### config.mk
export PLATFORM = ihp-sg13g2
export DESIGN_NAME = mmio_sig_monitor
export DESIGN_NICKNAME = d
export VERILOG_FILES = /design/src/rtl/mmio_mon_pkg.sv /design/src/rtl/mmio_mon_fifo.sv /design/src/rtl/mmio_sig_monitor.sv
export SDC_FILE = /design/constraint.sdc
export NUM_CORES = 1
export LEC_CHECK = 0
export BUFFER_PORTS_ARGS = -buffer_cell sg13g2_buf_2
export CAP_MARGIN = 40
export CORE_MARGIN = 20
export CORE_UTILIZATION = 60
export CTS_CLUSTER_DIAMETER = 120
export DETAILED_ROUTE_END_ITERATION = 10
export PLACE_DENSITY = 0.82
export SYNTH_ARGS = -nofsm -noshare
export SYNTH_HDL_FRONTEND = slang
export SYNTH_SLANG_ARGS = --single-unit
### constraint.sdc
create_clock -name clk_i -period 2.46 [get_ports clk_i]
set_input_delay 0.246 -clock clk_i [delete_from_list [all_inputs] [get_ports clk_i]]
set_output_delay 0.246 -clock clk_i [all_outputs]
set_load 0.005 [all_outputs]
### src/rtl/mmio_mon_pkg.sv
// Shared constants and types for the MMIO signal monitor: window offsets,
// FSM state and done-reason encodings, and the dump record layout.
package mmio_mon_pkg;

  localparam int unsigned STOP_OFF    = 32'h00;
  localparam int unsigned TRAP_OFF    = 32'h08;
  localparam int unsigned DUMP_OFF    = 32'h10;
  localparam int unsigned DUMP_STRIDE = 32'h08;

  // Record fields sized for the widest supported channel count (8 -> 4-bit id)
  localparam int REC_CH_W   = 4;
  localparam int REC_IDX_W  = 8;
  localparam int REC_DATA_W = 64;

  typedef enum logic [1:0] {
    ST_RUN   = 2'd0,
    ST_DRAIN = 2'd1,
    ST_DONE  = 2'd2
  } state_e;

  typedef enum logic [1:0] {
    REASON_NONE  = 2'd0,
    REASON_STOP  = 2'd1,
    REASON_TRAP  = 2'd2,
    REASON_CYCLE = 2'd3
  } done_reason_e;

  typedef struct packed {
    logic [REC_CH_W-1:0]   ch;
    logic [REC_IDX_W-1:0]  idx;
    logic [REC_DATA_W-1:0] data;
  } dump_rec_t;

  function automatic int unsigned dump_offset(input int unsigned ch);
    return DUMP_OFF + DUMP_STRIDE * ch;
  endfunction

endpackage

### src/rtl/mmio_mon_fifo.sv
// Synchronous FIFO for dump records. Output is driven from stored state only
// and reads as zero when empty; a push into a full FIFO succeeds if a pop
// happens in the same cycle.
module mmio_mon_fifo #(
  parameter int Width = 8,
  parameter int Depth = 8
) (
  input  logic             clk,
  input  logic             rst,
  input  logic             push,
  input  logic [Width-1:0] push_data,
  input  logic             pop,
  output logic [Width-1:0] rd_data,
  output logic             full,
  output logic             empty
);

  localparam int PtrW = $clog2(Depth);

  logic [Width-1:0] mem [Depth];
  logic [PtrW-1:0]  wr_ptr_q, rd_ptr_q;
  logic [PtrW:0]    count_q;
  logic             do_push, do_pop;

  assign full    = (count_q == (PtrW+1)'(Depth));
  assign empty   = (count_q == '0);
  assign do_pop  = pop && !empty;
  assign do_push = push && (!full || do_pop);
  assign rd_data = empty ? '0 : mem[rd_ptr_q];

  always_ff @(posedge clk) begin
    if (do_push) begin
      mem[wr_ptr_q] <= push_data;
    end
  end

  // Depth is a power of two, so the pointers wrap naturally.
  always_ff @(posedge clk) begin
    if (rst) begin
      wr_ptr_q <= '0;
      rd_ptr_q <= '0;
      count_q  <= '0;
    end else begin
      if (do_push) begin
        wr_ptr_q <= wr_ptr_q + PtrW'(1);
      end
      if (do_pop) begin
        rd_ptr_q <= rd_ptr_q + PtrW'(1);
      end
      case ({do_push, do_pop})
        2'b10:   count_q <= count_q + (PtrW+1)'(1);
        2'b01:   count_q <= count_q - (PtrW+1)'(1);
        default: count_q <= count_q;
      endcase
    end
  end

endmodule

### src/rtl/mmio_sig_monitor.sv
// Decodes stop/trap/dump writes from the tiny-SoC MMIO port, queues dump
// records and sequences RUN -> DRAIN -> DONE. Define MMIO_MON_CYCLE_LIMIT_EN
// to build the cycle-limit timeout (done reason 3).
module mmio_sig_monitor
  import mmio_mon_pkg::*;
#(
  parameter int                   AddrWidth   = 31,
  parameter int                   DataWidth   = 64,
  parameter logic [AddrWidth-1:0] SigBase     = 31'h60000000,
  parameter int                   NumDumpCh   = 2,
  parameter int                   IdxWidth    = 6,
  parameter int                   FifoDepth   = 8,
  parameter int                   DrainCycles = 500,
  parameter int                   CycleWidth  = 32
) (
  input  logic                            clk_i,
  input  logic                            rst_i,
  input  logic                            mmio_req_i,
  input  logic                            mmio_we_i,
  input  logic [AddrWidth-1:0]            mmio_addr_i,
  input  logic [DataWidth-1:0]            mmio_wdata_i,
  input  logic [DataWidth/8-1:0]          mmio_strb_i,
  input  logic                            trap_stop_en_i,
  input  logic [CycleWidth-1:0]           sim_len_i,
  output logic                            rec_valid_o,
  input  logic                            rec_ready_i,
  output logic [$clog2(NumDumpCh):0]      rec_ch_o,
  output logic [IdxWidth-1:0]             rec_idx_o,
  output logic [DataWidth-1:0]            rec_data_o,
  output logic                            trap_seen_o,
  output logic                            overflow_o,
  output logic                            draining_o,
  output logic                            done_o,
  output logic [1:0]                      done_reason_o
);

  localparam int ChWidth  = $clog2(NumDumpCh) + 1;
  localparam int RecWidth = ChWidth + IdxWidth + DataWidth;
  localparam int DrainW   = (DrainCycles > 2) ? $clog2(DrainCycles) : 1;

  localparam logic [AddrWidth-1:0] STOP_ADDR = SigBase + AddrWidth'(STOP_OFF);
  localparam logic [AddrWidth-1:0] TRAP_ADDR = SigBase + AddrWidth'(TRAP_OFF);

  state_e              state_q, state_d;
  done_reason_e        reason_q, reason_d;
  logic [DrainW-1:0]   drain_cnt_q, drain_cnt_d;
  logic [IdxWidth-1:0] idx_cnt_q [NumDumpCh];

  logic                 wr_en, stop_hit, trap_hit, limit_hit;
  logic [NumDumpCh-1:0] dump_hit;
  logic                 dump_any;
  logic [ChWidth-1:0]   dump_ch;
  logic [IdxWidth-1:0]  dump_idx;
  logic                 trap_seen_q, overflow_q;
  logic                 fifo_pop, fifo_full, fifo_empty;
  logic [RecWidth-1:0]  fifo_rd_data;
  logic                 unused_strb;

  // Byte strobes play no part in decode.
  assign unused_strb = ^mmio_strb_i;

  assign wr_en    = mmio_req_i && mmio_we_i && (state_q == ST_RUN);
  assign stop_hit = wr_en && (mmio_addr_i == STOP_ADDR);
  assign trap_hit = wr_en && (mmio_addr_i == TRAP_ADDR);

  always_comb begin
    dump_hit = '0;
    dump_any = 1'b0;
    dump_ch  = '0;
    dump_idx = '0;
    for (int k = 0; k < NumDumpCh; k++) begin
      if (wr_en && (mmio_addr_i == SigBase + AddrWidth'(dump_offset(unsigned'(k))))) begin
        dump_hit[k] = 1'b1;
        dump_any    = 1'b1;
        dump_ch     = ChWidth'(k);
        dump_idx    = idx_cnt_q[k];
      end
    end
  end

  // x0 is never dumped, so channel 0 numbering starts at 1.
  always_ff @(posedge clk_i) begin
    if (rst_i) begin
      for (int k = 0; k < NumDumpCh; k++) begin
        idx_cnt_q[k] <= (k == 0) ? IdxWidth'(1) : '0;
      end
    end else begin
      for (int k = 0; k < NumDumpCh; k++) begin
        if (dump_hit[k]) begin
          idx_cnt_q[k] <= idx_cnt_q[k] + IdxWidth'(1);
        end
      end
    end
  end

`ifdef MMIO_MON_CYCLE_LIMIT_EN
  logic [CycleWidth-1:0] cycle_q;

  always_ff @(posedge clk_i) begin
    if (rst_i) begin
      cycle_q <= '0;
    end else begin
      cycle_q <= cycle_q + CycleWidth'(1);
    end
  end

  assign limit_hit = (sim_len_i != '0) && (cycle_q == sim_len_i - CycleWidth'(1))
                     && (state_q != ST_DONE);
`else
  logic unused_sim_len;
  assign unused_sim_len = ^sim_len_i;
  assign limit_hit      = 1'b0;
`endif

  // The cycle limit outranks stop/trap; DrainCycles of 0 or 1 skips DRAIN.
  always_comb begin
    state_d     = state_q;
    reason_d    = reason_q;
    drain_cnt_d = drain_cnt_q;
    unique case (state_q)
      ST_RUN: begin
        if (limit_hit) begin
          state_d  = ST_DONE;
          reason_d = REASON_CYCLE;
        end else if (stop_hit || (trap_hit && trap_stop_en_i)) begin
          reason_d = stop_hit ? REASON_STOP : REASON_TRAP;
          if (DrainCycles <= 1) begin
            state_d = ST_DONE;
          end else begin
            state_d     = ST_DRAIN;
            drain_cnt_d = DrainW'(DrainCycles - 1);
          end
        end
      end
      ST_DRAIN: begin
        if (limit_hit) begin
          state_d  = ST_DONE;
          reason_d = REASON_CYCLE;
        end else if ((drain_cnt_q == DrainW'(1)) || (drain_cnt_q == '0)) begin
          state_d = ST_DONE;
        end else begin
          drain_cnt_d = drain_cnt_q - DrainW'(1);
        end
      end
      default: begin
        state_d = state_q;
      end
    endcase
  end

  always_ff @(posedge clk_i) begin
    if (rst_i) begin
      state_q     <= ST_RUN;
      reason_q    <= REASON_NONE;
      drain_cnt_q <= '0;
      trap_seen_q <= 1'b0;
      overflow_q  <= 1'b0;
    end else begin
      state_q     <= state_d;
      reason_q    <= reason_d;
      drain_cnt_q <= drain_cnt_d;
      if (trap_hit) begin
        trap_seen_q <= 1'b1;
      end
      if (dump_any && fifo_full && !fifo_pop) begin
        overflow_q <= 1'b1;
      end
    end
  end

  assign fifo_pop = rec_valid_o && rec_ready_i;

  mmio_mon_fifo #(
    .Width (RecWidth),
    .Depth (FifoDepth)
  ) u_fifo (
    .clk       (clk_i),
    .rst       (rst_i),
    .push      (dump_any),
    .push_data ({dump_ch, dump_idx, mmio_wdata_i}),
    .pop       (fifo_pop),
    .rd_data   (fifo_rd_data),
    .full      (fifo_full),
    .empty     (fifo_empty)
  );

  assign rec_valid_o                         = !fifo_empty;
  assign {rec_ch_o, rec_idx_o, rec_data_o}   = fifo_rd_data;
  assign trap_seen_o                         = trap_seen_q;
  assign overflow_o                          = overflow_q;
  assign draining_o                          = (state_q == ST_DRAIN);
  assign done_o                              = (state_q == ST_DONE);
  assign done_reason_o                       = reason_q;

endmodule

Yosys cells after proc, flatten, opt, wreduce, memory -nomap -nowiden
Memory sizes are Yosys's and may differ from the RTL's. A register that Yosys moved wholly into a read port is not among the register bits.
Cells that the tools add are included.
{"block": "op_classes", "n_reduce_logical": 26, "n_bitwise": 2, "eq_ne": 13, "addsub": 7, "mux": 29}
{"operator": "$eq 31x31->1 const B", "count": 4}
{"operator": "$mux 72", "count": 1}
{"operator": "$mux 6", "count": 4}
{"operator": "$mux 9", "count": 2}
{"operator": "$pmux 9 s2", "count": 1}
{"operator": "$mux 1", "count": 14}
{"operator": "$add 6x1->6 const B", "count": 2}
{"operator": "$logic_and 1x1->1", "count": 12}
{"operator": "$eq 9x1->1 const B", "count": 1}
{"operator": "$logic_not 9->1", "count": 1}
{"operator": "$sub 9x1->9 const B", "count": 1}
{"operator": "$pmux 4 s2", "count": 1}
{"operator": "$add 3x1->3 const B", "count": 2}
{"operator": "$mux 2", "count": 3}
{"operator": "$mux 3", "count": 2}
{"operator": "$reduce_and 3->1", "count": 2}
{"operator": "$add 4x1->4 const B", "count": 1}
{"operator": "$eq 2x1->1 const B", "count": 2}
{"operator": "$eq 2x2->1 const B", "count": 2}
{"operator": "$eq 4x4->1 const B", "count": 1}
{"operator": "$logic_not 4->1", "count": 1}
{"operator": "$ne 2x1->1 const B", "count": 2}
{"operator": "$pmux 2 s2", "count": 1}
{"operator": "$reduce_bool 2->1", "count": 2}
{"operator": "other kinds (7)", "count": 12}
{"block": "totals", "mem_bits_rw": 580, "out_inout_bits": 79, "n_memories": 2, "inputBits": 141, "ff_bits": 25}
{"name": "u_fifo.mem", "words": 8, "width": 71, "read_ports": 1, "rd_clocked_by_memory_dff": 1, "wr": 1, "line_no": "mmio_mon_fifo.sv:20", "source": "logic [Width-1:0] mem [Depth];"}
{"name": "idx_cnt_q", "words": 2, "width": 6, "read_ports": 2, "rd_clocked_by_memory_dff": 0, "wr": 2, "line_no": "mmio_sig_monitor.sv:47", "source": "logic [IdxWidth-1:0] idx_cnt_q [NumDumpCh];"}

Depth between registers and ports, before layout
{"block": "depth", "word_depth": 8, "ltp_mapped": 10, "mapped_depth_nobuf": 6}

Modules after synthesis
A second synthesis with hierarchy kept.
{"block": "unflattened", "hier_cells": 2504, "area_unflattened_um2": 54759.5}
{"mod": "mmio_mon_fifo", "area_each_um2": 51546.2, "cells_per_inst": 2285, "instances": 1, "seq_area_each_um2": 28854.4}
{"mod": "mmio_sig_monitor", "area_each_um2": 3213.3, "cells_per_inst": 219, "instances": 1, "seq_area_each_um2": 1322.7}

Least setup slack after synthesis
No wires, ideal clock.
{"block": "synth_path", "path_type": "input -> register", "startpoint": "in mmio_addr_i[26]", "endpoint": "mem u_fifo.mem[2][64] (netlist bit)", "path_buffers": 5, "slack_ps": 972, "stages": 10, "setup_ps": 122, "t_arrival_ps": 1366, "path_cell_list": "nor4_2 -> nand3_1 -> buf_2 -> or4_1 -> buf_4 -> nor3_2 -> buf_4 -> buf_16 -> buf_16 -> mux2_1"}
{"block": "synth_between", "elab_chain_len": 7}
{"element": "start: declaration", "line_no": "mmio_sig_monitor.sv:20", "source": "input logic [AddrWidth-1:0] mmio_addr_i,"}
{"element": "$eq 31x31->1", "line_no": "mmio_sig_monitor.sv:72", "source": "if (wr_en && (mmio_addr_i == SigBase + AddrWidth'(dump_offset(unsigned'(k))))) begin"}
{"element": "$logic_and 1x1->1", "line_no": "mmio_sig_monitor.sv:72"}
{"element": "$mux 1 (2 in a row)", "line_no": "mmio_sig_monitor.sv:72"}
{"element": "$logic_and 1x1->1", "line_no": "mmio_mon_fifo.sv:28", "source": "assign do_push = push && (!full || do_pop);"}
{"element": "$mux 1", "line_no": "mmio_mon_fifo.sv:32", "source": "if (do_push) begin"}
{"element": "$mux 1 (not written as such)", "line_no": "mmio_mon_fifo.sv:33", "source": "mem[wr_ptr_q] <= push_data;"}
{"element": "end: declaration", "line_no": "mmio_mon_fifo.sv:20"}
Parallel ways exist; a longest one is shown, timed or not.

==> reports/metrics.yaml <==
dp_hpwl_um: 67580
grt_pass1_wl_um: 140000
min_from: "trap_stop_en_i"
ios: 220
dp.cells: 2787
clock_skew_ns: 0.008587
power_density_nw_per_um2: 385.2
synth-seq-area-share_pct: 55.76
slew_viol_final: 0
grt.total_usage_pct: 10.41
firstDrtPassIters: 5
cp_slowest_cell: "dfrbpq_1"
post-cts-setup-buffers: 0
io_buffers: 178
reg2reg_slack_ns: 0.52
layout.nets: 3023
cts.path.max_buffers: 3
seq_area_um2: 29790
setup_viol: 0
ir_drop_v: 0.004536
maxCapViolations: 0
grt_pass1_vias: 19030
die-area_um2: 114500
path_clk_slew_ns: 0.03
critPathBufInv: 3
avgSynthCellArea_um2: 26.41
timing.final.crit_period_ns: 2.222
hold_violations: 0
slew_headroom_pct: 78.29
num_rows: 78
taps: 0
clock-root-buffer: "buf_16"
core-area_um2: 87890
whs_path_depth: 3
clock_latency_ns: 0.33
hold_slack_ns: 0.1321
syn_area_um2: 53420
timing.rr.start: "state_q[1]"
multi_input_area_um2: 19960
hold_path_class: "in -> reg"
die_h_um: 338.4
layout-drive-gt1-share_pct: 11.48
synth_cells: 2023
diodes: 0
rsz0062_at_grt: "false"
leakagePower_nw: 2063
cts_hold_buf: 0
tritoncts: "done"
hold_path_end: "done_reason_o[1]"
final_cell_count_no_fill: 2884
crit_family: "buffers and inverters"
dp_slack_ns: 0.2653
critPathKind: "reg -> out"
drv_fanout: 1
cp_common_cell: "buf_1"
r2r_end: "u_fifo.mem[2][35]"
period_share_pct: 90.33
cts_made_buffers: 93
crit_path_end_kind: "output port"
setup_tns_ns: 0
die_w_um: 338.4
crit_fanout: 7
worst_slew_pin_slew_ns: 0.5443
area_growth_pct: 16.04
worst_ep_arrival_time_ns: 1.98
drt_iter0_drc: 778
ff2ff_path_depth: 7
place.gp.congestion: 0.5310
slowest_delay_ns: 0.36
cts_resized: 0
crit_required_ns: 2.21
grt_max_degree: 17
synth_ff_type: "dfrbpq_1"
most-common-layout-cells: "608 x dfrbpq_1, 608 x tiehi, 578 x mux2_1, 205 x buf_2, 183 x buf_1"
antenna_found_initial: 0
vias: 17340
start_kind: "register"
fill_cells: 3520
drcViolationCount: 0
cts_max_level: 4
grt_overflow: 0
wl_um: 91680
status: "complete, but fails checks"
setup_ws_ns: 0.2379
timing.critical_path.cells: "buf_1, buf_1, mux4_1, nand2b_1, a21oi_1, buf_2"
ys_ff_latch: 608
yosysWarnings: 1
fmax_mhz: 450.0
clkSinkCount: 608
vias_per_cell: 6.013
initial_utilization_pct: 60.78
ant_nets: 0
synth.distinct_cells: 39
routedWlPerCell_um: 31.79
violations: "fanout limit"
## report_power, final
part           internal [mW]  switching, mW  total [mW]
Combinational          0.771           1.00        1.77
Sequential              13.4         0.0367        13.5
Clock                   5.72           2.89        8.62
Total                   19.9           3.93        23.9
## worst max-delay path by stage
stage	from	end	slack (ns)	cells past startpoint
global placement	mmio_addr_i[30]	u_fifo.mem[6][59]	0.29	8
floorplan	mmio_addr_i[26]	u_fifo.mem[2][64]	0.97	10
global route	register	rec_idx_o[1]	0.05	6
detailed placement	mmio_addr_i[30]	u_fifo.mem[2][8]	0.27	8
finish	register	rec_idx_o[1]	0.24	6
CTS	register	rec_idx_o[1]	0.14	6
## cell usage after synthesis (4+ instances only)
| cell | instances | area share [%] |
|---|---|---|
| a21oi_1 | 100 | 1.7 |
| and2_1 | 10 | 0.17 |
| buf_1 | 135 | 1.8 |
| buf_16 | 36 | 3.1 |
| buf_2 | 34 | 0.58 |
| buf_4 | 19 | 0.52 |
| buf_8 | 16 | 0.71 |
| dfrbpq_1 | 608 | 56 |
| inv_1 | 14 | 0.14 |
| mux2_1 | 578 | 20 |
| mux4_1 | 142 | 10 |
| nand2_1 | 89 | 1.2 |
| nand2b_1 | 76 | 1.3 |
| nand3_1 | 17 | 0.29 |
| nand3b_1 | 4 | 0.095 |
| nand4_1 | 14 | 0.29 |
| nor2_1 | 25 | 0.34 |
| nor2b_1 | 19 | 0.32 |
| nor3_1 | 16 | 0.27 |
| nor3_2 | 8 | 0.24 |
| nor4_1 | 7 | 0.14 |
| nor4_2 | 7 | 0.29 |
| o21ai_1 | 19 | 0.32 |
| or3_1 | 6 | 0.14 |
## per-stage QoR
| step | power (mW) | cell area [um2] | utilization [%] |
|---|---|---|---|
| final | 23.88 | 61990 | 70.53 |
| after floorplan | 14.81 | 57820 | - |
| after detailed placement | 15.34 | 57590 | 65.53 |
| after global routing | 24.40 | 61990 | 70.53 |
| after global placement | 15.32 | 57590 | 65.53 |
| after CTS | 23.93 | 61990 | 70.53 |
## tightest hold or removal path: cells and delay by family
kind | cells | cell delay (ns)
buf+inv | 1 | 0.06
simple gates | 1 | 0.05
compound gates | 1 | 0.07
## flip-flops by register name, indices dropped and copies added (netlist names), named ones only
| name | count |
|---|---|
| trap_seen_o | 1 |
| overflow_o | 1 |
| u_fifo.wr_ptr_q | 3 |
| u_fifo.mem | 568 |
| u_fifo.count_q | 4 |
| state_q | 2 |
| done_reason_o | 2 |
| u_fifo.rd_ptr_q | 3 |
| idx_cnt_q | 12 |
| drain_cnt_q | 9 |
## cells by family after synthesis
kind of cell           Yosys count  share of synthesized area [%]
AO/OA/AOI/OAI                  125                          2.167
multiplexers                   720                          29.76
other                            2                        0.02717
XOR/XNOR                         3                        0.08152
AND/OR/NAND/NOR                310                          5.360
flip-flops                     608                          55.76
buffers and inverters          255                          6.847
## metal layers
metal,up-vias,wire (um),global-route usage [%]
Metal5,-,57,0
Metal4,5,1569,0.1561
Metal3,251,39130,16.21
Metal2,8075,50920,26.24
Metal1,9011,-,-
## cell type report
class                           count  area share [%]
Sequential cell                   608           48.05
Multi-Input combinational cell   1158           32.20
Tie cell                          609           7.130
Clock buffer                       97           7.098
Timing Repair Buffer              397           5.383
Inverter                           15          0.1346
No activity file was read; power rests on OpenSTA's default activity.
